[config.mk]
export PLATFORM = ihp-sg13g2
export DESIGN_NAME = if_fetch_stage
export DESIGN_NICKNAME = d
export VERILOG_FILES = /design/src/rtl/if_fetch_stage.sv
export SDC_FILE = /design/constraint.sdc
export NUM_CORES = 1
export LEC_CHECK = 0
export ABC_CLOCK_PERIOD_IN_PS = 2850
export BUFFER_PORTS_ARGS = -buffer_cell sg13g2_buf_2
export CAP_MARGIN = 5
export CORE_UTILIZATION = 40
export CTS_CLUSTER_DIAMETER = 30
export DETAILED_ROUTE_END_ITERATION = 8
export GPL_TIMING_DRIVEN = 0
export PLACE_DENSITY = 0.61
export SETUP_SLACK_MARGIN = 0.3
export SYNTH_ARGS = -nofsm -noshare
export SYNTH_HDL_FRONTEND = slang
export SYNTH_SLANG_ARGS = --single-unit
[constraint.sdc]
create_clock -name clk -period 2.85 [get_ports clk]
set_input_delay 0.285 -clock clk [delete_from_list [all_inputs] [get_ports clk]]
set_output_delay 0.285 -clock clk [all_outputs]
set_load 0.05 [all_outputs]
[src/rtl/if_fetch_stage.sv]
// Instruction-fetch stage: owns the PC, runs a req/ack fetch to instruction
// memory, latches the returned word and presents it with imm16/ext_op for the
// immediate extender. Handles downstream stall and control-flow redirect.
// Optional feature macro: IF_ALIGN_FAULT_EN (sticky misaligned-redirect fault).
`ifndef EXT_ZERO
`define EXT_ZERO    2'b00
`endif
`ifndef EXT_SIGNED
`define EXT_SIGNED  2'b01
`endif
`ifndef EXT_HIGHPOS
`define EXT_HIGHPOS 2'b10
`endif

module if_fetch_stage #(
    parameter logic [31:0] RESET_PC = 32'h0000_3000
) (
    input  logic        clk,
    input  logic        rst_n,
    output logic        imem_req,
    output logic [31:0] imem_addr,
    input  logic        imem_ack,
    input  logic [31:0] imem_rdata,
    input  logic        stall,
    input  logic        redirect,
    input  logic [31:0] redirect_pc,
    output logic [31:0] instr,
    output logic        instr_valid,
    output logic [31:0] pc_out,
    output logic [15:0] imm16,
    output logic [1:0]  ext_op,
    output logic        fetch_fault
);

    localparam logic [1:0] S_IDLE  = 2'd0;
    localparam logic [1:0] S_FETCH = 2'd1;
    localparam logic [1:0] S_HOLD  = 2'd2;
    localparam logic [1:0] S_DRAIN = 2'd3;

    logic [1:0]  state_q, state_d;
    logic [31:0] pc_q, pc_d;
    logic [31:0] pend_pc_q, pend_pc_d;
    logic [31:0] instr_q, instr_d;
    logic [31:0] pc_out_q, pc_out_d;
    logic        instr_valid_q, instr_valid_d;
    logic [31:0] tgt;

    // Redirect targets are forced to word alignment.
    assign tgt = {redirect_pc[31:2], 2'b00};

    // Fetch control: next PC, pending redirect target and latched instruction.
    always_comb begin
        state_d       = state_q;
        pc_d          = pc_q;
        pend_pc_d     = pend_pc_q;
        instr_d       = instr_q;
        pc_out_d      = pc_out_q;
        instr_valid_d = instr_valid_q;
        case (state_q)
            S_IDLE: begin
                state_d = S_FETCH;
            end
            S_FETCH: begin
                if (imem_ack) begin
                    if (redirect) begin
                        // Returned word belongs to the wrong path; refetch at target.
                        pc_d = tgt;
                    end else begin
                        instr_d       = imem_rdata;
                        pc_out_d      = pc_q;
                        pc_d          = pc_q + 32'd4;
                        instr_valid_d = 1'b1;
                        state_d       = S_HOLD;
                    end
                end else if (redirect) begin
                    // Request is outstanding and addr must stay stable: park the target.
                    pend_pc_d = tgt;
                    state_d   = S_DRAIN;
                end
            end
            S_HOLD: begin
                if (redirect) begin
                    instr_valid_d = 1'b0;
                    pc_d          = tgt;
                    state_d       = S_FETCH;
                end else if (!stall) begin
                    instr_valid_d = 1'b0;
                    state_d       = S_FETCH;
                end
            end
            S_DRAIN: begin
                if (imem_ack) begin
                    // Stale word is discarded; the most recent redirect wins.
                    pc_d    = redirect ? tgt : pend_pc_q;
                    state_d = S_FETCH;
                end else if (redirect) begin
                    pend_pc_d = tgt;
                end
            end
            default: begin
                state_d = S_IDLE;
            end
        endcase
    end

    // State and datapath registers with asynchronous reset.
    always_ff @(posedge clk or negedge rst_n) begin
        if (!rst_n) begin
            state_q       <= S_IDLE;
            pc_q          <= RESET_PC;
            pend_pc_q     <= RESET_PC;
            instr_q       <= 32'd0;
            pc_out_q      <= RESET_PC;
            instr_valid_q <= 1'b0;
        end else begin
            state_q       <= state_d;
            pc_q          <= pc_d;
            pend_pc_q     <= pend_pc_d;
            instr_q       <= instr_d;
            pc_out_q      <= pc_out_d;
            instr_valid_q <= instr_valid_d;
        end
    end

`ifdef IF_ALIGN_FAULT_EN
    logic fault_q, fault_d;

    // Any accepted redirect with nonzero low bits latches a sticky fault.
    always_comb begin
        fault_d = fault_q;
        if (redirect && (state_q != S_IDLE) && (redirect_pc[1:0] != 2'b00)) begin
            fault_d = 1'b1;
        end
    end

    // Sticky fault flag, cleared only by reset.
    always_ff @(posedge clk or negedge rst_n) begin
        if (!rst_n) begin
            fault_q <= 1'b0;
        end else begin
            fault_q <= fault_d;
        end
    end

    assign fetch_fault = fault_q;
`else
    // Low address bits are silently dropped in this build.
    logic unused_redirect_lsbs;
    assign unused_redirect_lsbs = ^redirect_pc[1:0];
    assign fetch_fault = 1'b0;
`endif

    assign imem_req    = (state_q == S_FETCH) || (state_q == S_DRAIN);
    assign imem_addr   = pc_q;
    assign instr       = instr_q;
    assign instr_valid = instr_valid_q;
    assign pc_out      = pc_out_q;
    assign imm16       = instr_q[15:0];

    // Extender control decoded from the opcode field.
    always_comb begin
        ext_op = `EXT_SIGNED;
        case (instr_q[31:26])
            6'h0C, 6'h0D, 6'h0E: ext_op = `EXT_ZERO;
            6'h0F:               ext_op = `EXT_HIGHPOS;
            default:             ext_op = `EXT_SIGNED;
        endcase
    end

endmodule

* Word level (Yosys, flattened, before mapping)
Index checks and enable logic that the tools add are counted.
** Word-level totals
- Flip-flop bits (word level) :: 131
- Output and inout bits :: 117
- Word-level logic and storage cells :: 53
** Cells by class
- $add $sub $neg :: 1
- Equal/unequal tests :: 14
- Mux-type cells :: 19
- Bitwise operators :: 2
- Reductions and logical operators :: 11
** Operators by type and width (number)
- $mux W32 :: 5
- $pmux W32 S3 :: 1
- $add A32 B3 Y32 const B :: 1
- $eq A6 B4 Y1 const B :: 4
- $mux W2 :: 6
- $reduce_and A4 Y1 :: 3
- $ne A3 B3 Y1 const B :: 3
- $ne A2 B2 Y1 const B :: 4
- $pmux W2 S4 :: 1
- $eq A2 B2 Y1 const B :: 2
- $mux W1 :: 4
- $pmux W2 S2 :: 1
- $reduce_and A3 Y1 :: 1
- $reduce_bool A3 Y1 :: 1
- $reduce_or A3 Y1 :: 1
- $eq A2 B1 Y1 const B :: 1
- $logic_not A2 Y1 :: 1
- $not A1 Y1 :: 2
- $pmux W1 S2 :: 1
- $reduce_and A2 Y1 :: 1
- $reduce_bool A2 Y1 :: 1
- $reduce_or A2 Y1 :: 1
- $logic_or A1 B1 Y1 :: 1

* Longest topological paths before layout
Gate-level depths: netlist of run 1.
- Word-level depth :: 4
- Gate-level depth with buffers :: 8

* Worst setup path after synthesis of run 1
No wires, ideal clock.
- Path kind :: register to output
- Start point :: register instr_q[28] (netlist: instr[28])
- End point :: output port ext_op[1]
- Arrival :: 1.244 ns
- Data required time :: 2.565 ns
- Path slack :: 1.321 ns
- Stages on the path, launching flop included :: 3
- Path buffers :: 0
- Path through :: dfrbpq_1 nand3_1 nor2_1
** Between the ends
- Cells in the longest elaborated chain, start to end :: 3
- Elaborated cells between the ends (all ways) :: 6
** RTL lines
- from (decl) :: line 43 : logic [31:0] instr_q, instr_d;
- from (signal assigned) :: line 119 : instr_q <= instr_d;
- $eq A6 B4 Y1 :: line 163 : case (instr_q[31:26])
- $reduce_or A3 Y1 :: line 163
- $pmux W2 S2 (*) :: line 163
- to (decl) :: line 31 : output logic [1:0] ext_op,
Mark *: on every way between the ends. The rest lies on a longest branch, timed or not.

* Worst setup path in the final report of run 1
- Start point :: register state_q[1]
- End point :: register instr_q[6] (netlist: instr[6])
** Between the ends
- Cells in the longest elaborated chain, start to end :: 2
** RTL lines
- from (decl) :: line 40 : logic [1:0] state_q, state_d;
- from (signal assigned) :: line 116 : state_q <= state_d;
- $eq A2 B1 Y1 :: line 59 : case (state_q)
- $reduce_and A3 Y1 (no line)
Every way passes these cells.
A chain may end at the register's enable or synchronous reset.

==> flow_summary.toml, run 1 <==
[synth]
synth-xor-area-share = 0
yosys.area_share.simple = 0.153
synthDistinctLibCells = 31
synth_comb_area_leader = "simple AND/OR/NAND/NOR gates"
syn-mean-instance-area_sq_um = 19.0
synth_seq_cells = 131
synthMuxAreaShare = 0.142
yosysSeqAreaShare = 0.544
synth_fp_nets = 691
syn-cell-area_sq_mm = 0.0118
postSynthCellCount = 622
synth_compound_area_frac = 0.0979
ys_warn_count = 1

[route]
dr_wl_metal3_um = 14500
drtIter0Drc = 423
final_antenna_net_count = 0
highest_layer = "Metal5"
routed-wl-metal4_um = 1400
wl_um = 31200
wl_metal2_um = 15200
vias_per_cell = 6.49
remaining_drc_errors = 0
via_count = 5941
dr.pass1.iters = 5
post_drt_wl_per_cell_um = 34.0

[clock_tree]
cts_tree = "built"
ctsResizeCount = 0
clockBufferDepth = 3
root_buffer = "buf_8"
clk_pin_slew_worst_paths_ns = 0.03
cts_hold_buf = 0
cts_buffers = 49
clkLatencyLatePin_ns = 0.38
cts_setup_buffers = 0
cts_sinks = 131
cts_max_level = 5

[timing]
rsz0062_at_grt = "no"
fin_crit_sh = 0.691
worst_slack_ns = 0.881
max_freq_ghz = 0.508
skew_ns = 0.0218
post-route-min-period_ns = 1.97
finalHoldViolations = 0
setup_violations = 0
drv_slew = 0
relSlewSlack = 0.864
tightest_slew_ns = 0.341
hold_ws_ns = 0.0913
finalSetupTns_ns = 0
drv_fanout = 1

[pwr]
leakage_nw = 971
peakVddDrop_uv = 9270
power_density_mw_per_mm2 = 530

[min_path]
holdPathStages = 2
hold_class = "primary input to flip-flop"

[floorplan]
rows = 45
core_sq_mm = 0.0291
nWellTaps = 0
die_w_um = 207
initial_core_util = 0.405
ios = 186
die_area_sq_mm = 0.0427
die_h_um = 207

[worst_setup_path]
critPathMaxFanout = 8
start_kind = "flip-flop"
criticalPathCategory = "flip-flop to flip-flop"
rr_worst_depth = 10
cp.arrival_ns = 2.22
required_ns = 3.10
crit_path_end_kind = "flip-flop"

[global_routing]
grt_pass1_vias = 6233
antenna_found_initial = 0
grt_max_degree = 17
grt_usage = 0.0972
grt_pass1_wl_um = 46500
grt_overflow_total = 0

[final_layout]
final_core_util = 0.528
antenna_cells = 0
final_area_sq_mm = 0.0154
n_fill_cell = 1622
drive_gt1_frac = 0.285
num-nets-final = 984
area_delta_synth_final_pct = 30.6

[place]
post-place-ws_ns = 0.764
hpwl_um = 24700
gp_congestion = 0.510
port_buffers = 181
placed_area_sq_mm = 0.0139

[run]
cap_violations = 0

[run_status]
violations = "max-fanout violations"
outcome = "finished with violations"
registers in the layout (all words and copies together) (netlist names):
signal,count
pend_pc_q,32
pc_out,32
state_q,2
imem_addr,32
instr_valid,1
instr,32
routing by layer:
metal   global-route usage  vias up
Metal1                   -     2898
Metal2               0.232     2816
Metal3               0.159      220
Metal4             0.00510        7
Metal5                   0        -
worst max-delay path: stages, from the launching register on:
cell      delay (ns)
dfrbpq_1        0.17
buf_2           0.09
buf_1           0.17
or2_1           0.14
buf_1           0.09
nor2_1          0.17
buf_2           0.16
buf_1           0.24
buf_4           0.18
buf_1           0.23
mux2_1          0.22
cell usage in the layout (no fill, tap or decap), drive strengths merged, types with 16 or more instances in the layout:
| cell type | netlist | routed |
|---|---|---|
| mux2 | 92 | 92 |
| nand4 | 19 | 19 |
| and2 | 17 | 17 |
| nor2 | 26 | 26 |
| o21ai | 42 | 42 |
| nor2b | 16 | 16 |
| a21oi | 21 | 21 |
| nand2 | 30 | 30 |
| nand3 | 24 | 24 |
| dfrbpq | 131 | 131 |
| inv | 22 | 25 |
| a22oi | 31 | 31 |
| buf | 72 | 363 |
cells in the mapped netlist:
| cell | instances | area, sq um |
|---|---|---|
| a22oi_1 | 31 | 336 |
| nand3b_1 | 7 | 88.9 |
| a21oi_1 | 21 | 191 |
| or4_1 | 2 | 29.0 |
| or3_1 | 3 | 38.1 |
| inv_1 | 22 | 120 |
| nor4_2 | 1 | 21.8 |
| nor2_2 | 1 | 10.9 |
| nor4_1 | 7 | 76.2 |
| nand2b_1 | 9 | 81.6 |
| nor2_1 | 25 | 181 |
| and2_1 | 17 | 154 |
| nor3_2 | 1 | 16.3 |
| or2_1 | 7 | 63.5 |
| a221oi_1 | 10 | 145 |
| and3_1 | 11 | 140 |
| and4_1 | 2 | 29.0 |
| nand4_1 | 19 | 207 |
| buf_1 | 44 | 319 |
| dfrbpq_1 | 131 | 6420 |
| buf_4 | 3 | 43.5 |
| nand2_1 | 30 | 218 |
| buf_8 | 2 | 47.2 |
| a21o_1 | 8 | 102 |
| nand3_1 | 24 | 218 |
| mux2_1 | 92 | 1670 |
| nor2b_1 | 16 | 145 |
| o21ai_1 | 42 | 381 |
| tielo | 1 | 7.26 |
| nor3_1 | 10 | 90.7 |
| buf_2 | 23 | 209 |
path summary, 6_finish.rpt:
path                            startpoint            end  slack [ns]
setup / recovery                state_q[1]       instr[6]        0.88
max in group asynchronous            rst_n   pend_pc_q[8]        1.85
setup reg to reg                state_q[1]       instr[6]        0.88
hold / removal             redirect_pc[12]  pend_pc_q[12]        0.09
hold reg to reg               pend_pc_q[0]   pend_pc_q[0]        0.28
min in group asynchronous            rst_n  pend_pc_q[23]        0.30
through the flow:
step | std cells | total power [mW]
after global routing | 916 | 8.46
after global placement | 803 | 5.76
after detailed placement | 864 | 5.83
final | 916 | 8.16
after CTS | 916 | 8.20
after floorplan | 622 | 5.03
final cells by class:
cell class,count,area [sq um],area share
repair buffers,242,2080,0.135
clock buffers,49,1500,0.0977
inverters,22,120,0.00777
flip-flops and latches,131,6420,0.417
plain buffers,72,619,0.0402
clock inverters,3,16.3,0.00106
tie cells,1,7.26,0.000471
multi-input cells,396,4630,0.301
cell families after synthesis:
| group | count (synthesis) |
|---|---|
| simple gates | 192 |
| flops | 131 |
| compound gates | 112 |
| buf+inv | 94 |
| mux | 92 |
| other cells | 1 |
report_power, final:
part,switching [mW],internal (mW)
Sequential,0.245,3.23
Combinational,1.55,0.770
Clock,0.693,1.66
Total,2.49,5.67
No activity file was read; power rests on OpenSTA's default activity.
==> inputs of run 2 (changes only) <==
--- a/config.mk
+++ b/config.mk
@@ -5,14 +5,14 @@
 export SDC_FILE = /design/constraint.sdc
 export NUM_CORES = 1
 export LEC_CHECK = 0
-export ABC_CLOCK_PERIOD_IN_PS = 2850
+export ABC_CLOCK_PERIOD_IN_PS = 1800
 export BUFFER_PORTS_ARGS = -buffer_cell sg13g2_buf_2
 export CAP_MARGIN = 5
 export CORE_UTILIZATION = 40
 export CTS_CLUSTER_DIAMETER = 30
 export DETAILED_ROUTE_END_ITERATION = 8
 export GPL_TIMING_DRIVEN = 0
-export PLACE_DENSITY = 0.61
+export PLACE_DENSITY = 0.63
 export SETUP_SLACK_MARGIN = 0.3
 export SYNTH_ARGS = -nofsm -noshare
 export SYNTH_HDL_FRONTEND = slang
==> constraint.sdc (replaced) <==
create_clock -name clk -period 1.8 [get_ports clk]
set_input_delay 0.18 -clock clk [delete_from_list [all_inputs] [get_ports clk]]
set_output_delay 0.18 -clock clk [all_outputs]
set_load 0.05 [all_outputs]
==> run 2 against run 1 <==
  * Largest power group unchanged
  * Cell count grew 6.3%
  * The flow still finishes with violations (max-fanout violations)
  * Worst setup slack worse by 0.51 ns
  * Wire length up 0.39%
  * Fmax increased by 38%
  * Power increased by 59%
==> flow_summary.toml, run 2 (same netlist as run 1, synthesis figures left out) <==
[pwr]
seq_power_share = 0.424
power_frac_comb = 0.290
power_switching_mw = 3.92
swShare = 0.302
power_density_mw_per_mm2 = 790
clkPwrFrac = 0.286
total_power_mw = 13.0
p_int_mw = 9.07
peakVddDrop_uv = 14200
leakage_nw = 931

[timing]
drv_fanout = 1
skew_ns = 0.0169
finalHoldViolations = 0
drv_slew = 0
post-route-min-period_ns = 1.43
rsz0062_at_grt = "yes"
max_freq_ghz = 0.700
fin_crit_sh = 0.794
worst_slack_ns = 0.371
relSlewSlack = 0.890
tightest_slew_ns = 0.276
setup_violations = 0

[min_path]
hp-start = "redirect_pc[28]"
hold_class = "primary input to flip-flop"

[clock_tree]
clkLatencyLatePin_ns = 0.38
cts_tree = "built"
cts_buffers = 49
cts_sinks = 131
clockBufferDepth = 3
clk_pin_slew_worst_paths_ns = 0.03
cts_max_level = 5
root_buffer = "buf_8"

[route]
dr_wl_metal3_um = 15000
post_drt_wl_per_cell_um = 32.1
remaining_drc_errors = 0
drtIter0Drc = 287
wl_metal2_um = 14900
vias_per_cell = 6.17
final_antenna_net_count = 0
via_count = 6007
wl_um = 31300
dr.pass1.iters = 4
routed-wl-metal4_um = 1430

[global_routing]
grt_pass1_wl_um = 46500
grt_overflow_total = 0
grt_max_degree = 17
grt_pass1_vias = 6347
antenna_found_initial = 0
grt_usage = 0.0977

[final_layout]
final_cell_mix = "buf_2 (216), dfrbpq_1 (127), buf_1 (92), mux2_1 (92), dlygate4sd3_1 (45)"
multi_input_area_sq_mm = 0.00466
final_common_cell = "buf_2"
area_delta_synth_final_pct = 39.3
final_cells = 974
antenna_cells = 0
ff_latch_area_sq_mm = 0.00642
num-nets-final = 1042
final_area_sq_mm = 0.0164
drive_gt1_frac = 0.305
n_fill_cell = 1550

[floorplan]
die_h_um = 207
nWellTaps = 0
die_area_sq_mm = 0.0427
ios = 186
rows = 45
initial_core_util = 0.405
core_sq_mm = 0.0291
die_w_um = 207

[place]
placed_area_sq_mm = 0.0139
hpwl_um = 23500
post-place-ws_ns = -0.282
place_inst = 865
port_buffers = 181
gp_congestion = 0.507

[worst_setup_path]
crit_path_start = "state_q[1]"
cp.arrival_ns = 1.66
required_ns = 2.04
r2r-start = "state_q[1]"
crit_path_end_kind = "flip-flop"
r2r_slack_ns = 0.37
critPathMaxFanout = 8
start_kind = "flip-flop"
criticalPathCategory = "flip-flop to flip-flop"

[run]
cap_violations = 0

[run_status]
outcome = "finished with violations"
violations = "max-fanout violations"
run 2: layout make-up:
type	count	share of cell area
Tie cell	1	0.000442
Inverter	22	0.00728
Clock buffer	49	0.0915
Buffer	72	0.0387
Clock inverter	3	0.000993
Sequential cell	131	0.391
Multi-Input combinational cell	396	0.283
Timing Repair Buffer	300	0.187
run 2: routing by layer:
metal | share of wire | vias up | track usage
Metal3 | 0.48 | 171 | 0.167
Metal1 | - | 3015 | -
Metal2 | 0.48 | 2821 | 0.224
Metal5 | 0 | - | 0
Metal4 | 0.046 | 0 | 0.00635
run 2: power groups by stage:
stage	Clock, mW	Sequential, mW	Combinational, mW
2_1_floorplan	0	6.66	1.30
3_3_place_gp	0	5.53	3.60
3_5_place_dp	0	5.54	3.66
4_1_cts	3.76	5.52	3.74
5_1_grt	3.92	5.60	3.97
6_report	3.72	5.51	3.76
run 2: metrics by stage:
| stage | hold WS, ns | utilization | setup TNS, ns |
|---|---|---|---|
| after floorplan | 0.256 | - | 0 |
| after global placement | 0.265 | 0.461 | -34.62 |
| after detailed placement | 0.266 | 0.477 | -6.83 |
| after CTS | 0.000509 | 0.552 | 0 |
| after global routing | -0.00938 | 0.564 | 0 |
| final | 0.0169 | 0.564 | 0 |
run 2: worst paths after layout:
check,end,cells past startpoint
min in group asynchronous,instr[26],3
max,imem_addr[14],10
min reg2reg,pend_pc_q[0],1
max reg2reg,imem_addr[14],10
min,pend_pc_q[28],2
max in group asynchronous,imem_addr[4],5
run 2: repair_timing:
action,in CTS,in global routing
setup buffers,3,9
pin swaps,4,9
endpoints found under the hold margin,36,9
hold buffers,36,9
setup endpoints to repair,86,81
resized for setup,20,31
run 2: critical path, stage by stage (launching register included):
cell and delay, ns:
dfrbpq_1 0.17, buf_2 0.08, buf_4 0.12, or2_1 0.09, buf_1 0.10, buf_2 0.11, buf_1 0.12, buf_1 0.24
a21oi_1 0.08, o21ai_1 0.10, o21ai_1 0.07
==> inputs of run 3 (changes only) <==
--- a/config.mk
+++ b/config.mk
@@ -5,14 +5,15 @@
 export SDC_FILE = /design/constraint.sdc
 export NUM_CORES = 1
 export LEC_CHECK = 0
-export ABC_CLOCK_PERIOD_IN_PS = 1800
+export ABC_AREA = 1
+export ABC_CLOCK_PERIOD_IN_PS = 1400
 export BUFFER_PORTS_ARGS = -buffer_cell sg13g2_buf_2
 export CAP_MARGIN = 5
 export CORE_UTILIZATION = 40
 export CTS_CLUSTER_DIAMETER = 30
 export DETAILED_ROUTE_END_ITERATION = 8
 export GPL_TIMING_DRIVEN = 0
-export PLACE_DENSITY = 0.63
+export PLACE_DENSITY = 0.62
 export SETUP_SLACK_MARGIN = 0.3
 export SYNTH_ARGS = -nofsm -noshare
 export SYNTH_HDL_FRONTEND = slang
==> constraint.sdc (replaced) <==
create_clock -name clk -period 1.4 [get_ports clk]
set_input_delay 0.14 -clock clk [delete_from_list [all_inputs] [get_ports clk]]
set_output_delay 0.14 -clock clk [all_outputs]
set_load 0.05 [all_outputs]
==> run 3 against run 2 <==
  * The run ends with max-fanout violations, negative setup slack unresolved
  * Flip-flop and latch count unchanged
  * Non-clock buffer count grew 98
  * Die area fell by 6.2%
  * Wire length up 7.1%
  * Hold slack better by 0.014 ns
  * Sequential power increased by 40%
  * Area after synthesis fell by 7.4%
  * First-iteration DRC count rose by 14%
  * Power up 60%
  * Critical path type unchanged
==> flow_summary.toml, run 3 <==
[worst_setup_path]
critPathMaxFanout = 2
criticalPathCategory = "flip-flop to flip-flop"
critPathMaxStageDelay_ns = 0.19
cp.arrival_ns = 2.53
required_ns = 1.64
critPathTopFamily = "buffers and inverters"
start_kind = "flip-flop"
cp_common_cell = "buf_1"
cp_num_buf_inv = 19
crit_path_end_kind = "flip-flop"
crit_slowest_cell = "dfrbpq_2"

[floorplan]
ios = 186
nWellTaps = 0
core_sq_mm = 0.0268
die_area_sq_mm = 0.0401
die_w_um = 200
rows = 43
die_h_um = 200
initial_core_util = 0.408

[pwr]
power_density_mw_per_mm2 = 1100
swShare = 0.341
power_frac_comb = 0.396
p_int_mw = 13.7
seq_power_share = 0.372
leakage_nw = 725
peakVddDrop_uv = 18600
clkPwrFrac = 0.232
power_switching_mw = 7.10

[timing]
fin_crit_sh = 1.63
hold_ws_ns = 0.0306
setup_violations = 33
relSlewSlack = 0.893
drv_slew = 0
drv_fanout = 1
finalSetupTns_ns = -12.55
post-route-min-period_ns = 2.29
rsz0062_at_grt = "yes"
skew_ns = 0.00593
finalHoldViolations = 0
worst_slack_ns = -0.887
tightest_slew_ns = 0.268
max_freq_ghz = 0.437

[synth]
syn-cell-area_sq_mm = 0.0109
synth_comb_area_leader = "simple AND/OR/NAND/NOR gates"
synth_fp_nets = 686
synthDistinctLibCells = 22
synth_top_area_share = 0.588
synthMuxAreaShare = 0.0764
synth_seq_cells = 131
synth-xor-area-share = 0
ys_warn_count = 1
yosys.area_share.simple = 0.136
yosysSeqAreaShare = 0.588
syn-mean-instance-area_sq_um = 17.7
postSynthCellCount = 617
ys_top_cells_by_count = "dfrbpq_1 (131), inv_1 (69), nand2_1 (67), nor2_1 (64), buf_1 (49)"
post-synth-top-count-cell = "dfrbpq_1"
synth_area_leaders = "dfrbpq_1 (59%), mux2_1 (7.6%), nand2_1 (4.5%)"
dominantRegCellSynth = "dfrbpq_1"
yosysTopAreaCell = "dfrbpq_1"
synth_compound_area_frac = 0.129

[clock_tree]
clk_pin_slew_worst_paths_ns = 0.03
cts_tree = "built"
root_buffer = "buf_8"
cts_buffers = 49
clockBufferDepth = 3
cts_max_level = 5
cts_sinks = 131
clkLatencyLatePin_ns = 0.37

[run]
cap_violations = 0

[route]
highest_layer = "Metal5"
vias_per_cell = 5.92
wl_metal2_um = 17900
wl_um = 33500
post_drt_wl_per_cell_um = 30.7
dr_wl_metal3_um = 14200
remaining_drc_errors = 0
routed-wl-metal4_um = 1360
dr.pass1.iters = 4
final_antenna_net_count = 0
drtIter0Drc = 328
via_count = 6457

[place]
port_buffers = 181
hpwl_um = 22000
placed_area_sq_mm = 0.0130
gp_congestion = 0.497

[run_status]
outcome = "finished with violations"
violations = "max-fanout violations, negative setup slack"

[global_routing]
grt_pass1_vias = 6492
antenna_found_initial = 0
grt_max_degree = 17
grt_overflow_total = 0
grt_usage = 0.104
grt_pass1_wl_um = 47100

[final_layout]
antenna_cells = 0
drive_gt1_frac = 0.410
area_delta_synth_final_pct = 73.5
final_area_sq_mm = 0.0189
num-nets-final = 1156
final_common_cell = "buf_2"
final_cell_mix = "buf_2 (210), buf_1 (128), dfrbpq_1 (121), dlygate4sd3_1 (61), buf_16 (60)"
final_core_util = 0.708

[min_path]
hold_class = "primary input to flip-flop"
run 3: changes by cell type in the layout (fill, tap and decap cells not counted), sizes merged, moves of 10 or more:
cell	change
a21oi	+29
a221oi	+15
and2	-17
and3	-11
buf	+85
dlygate4sd3	+16
inv	+48
mux2	-46
nand2	+38
nand4	-12
nor2	+38
nor2b	-12
o21ai	-10
run 3: layer usage:
| layer | vias to the layer above | GRT usage |
|---|---|---|
| Metal2 | 3096 | 0.264 |
| Metal3 | 195 | 0.160 |
| Metal1 | 3164 | - |
| Metal5 | - | 0 |
| Metal4 | 2 | 0.00188 |
run 3: power by group through the flow:
stage	combinational [mW]	clock (mW)	sequential, mW
after global routing	8.69	5.03	7.85
final	8.25	4.83	7.74
after global placement	6.09	0	7.69
after detailed placement	6.23	0	7.72
after floorplan	2.20	0	9.61
after CTS	7.56	4.84	7.71
run 3: cell families after synthesis:
| kind of cell | after synthesis |
|---|---|
| AO/OA/AOI/OAI | 134 |
| buffers and inverters | 121 |
| flip-flops | 131 |
| multiplexers | 46 |
| other | 1 |
| AND/OR/NAND/NOR | 184 |
run 3: worst reg2reg max path: stages (launching register included):
cell and delay, ns:
dfrbpq_2 0.19, nand2_2 0.07, nor3_2 0.10, buf_1 0.09, buf_1 0.06, buf_1 0.07
buf_1 0.08, buf_1 0.09, buf_1 0.07, buf_1 0.06, buf_1 0.08, buf_1 0.08
buf_1 0.07, buf_1 0.08, buf_1 0.08, buf_1 0.09, buf_1 0.08, buf_1 0.08
buf_1 0.08, buf_1 0.08, buf_2 0.09, inv_2 0.04, nor2_2 0.08, nand2_2 0.07
nand2_2 0.04, nand3_1 0.07, a22oi_1 0.08
run 3: area by class of cell:
type | instances | area [sq um]
clock buffers | 52 | 1530
plain buffers | 51 | 911
clock inverters | 3 | 16.3
inverters | 70 | 452
fillers | 1073 | 7810
tie cells | 1 | 7.26
flip-flops and latches | 131 | 6440
repair buffers | 419 | 5530
multi-input cells | 364 | 4070
run 3: metrics by stage:
step / worst slack, ns / std cells / total power, mW
6_report: -0.887 / 1091 / 20.8
5_1_grt: -1.03 / 1091 / 21.6
4_1_cts: -0.809 / 1039 / 20.1
3_5_place_dp: -1.21 / 850 / 14.0
2_1_floorplan: -0.757 / 617 / 11.8
3_3_place_gp: -1.13 / 798 / 13.8
run 3: worst paths after layout:
kind	startpoint	endpoint	slack, ns	cells after the start
max	imem_addr[3]	imem_addr[8]	-0.89	26
min	redirect_pc[3]	imem_addr[3]	0.03	3
max reg2reg	imem_addr[3]	imem_addr[8]	-0.89	26
min reg2reg	pend_pc_q[1]	pend_pc_q[1]	0.28	1
max in group asynchronous	rst_n	pc_out[28]	0.39	6
min in group asynchronous	rst_n	instr[7]	0.25	3
run 3: repair_timing:
action,CTS,global route
setup buffers,73,52
hold buffers,61,0
setup endpoints to repair,139,120
pin swaps,24,24
hold endpoints to repair,61,0
resized for setup,216,86
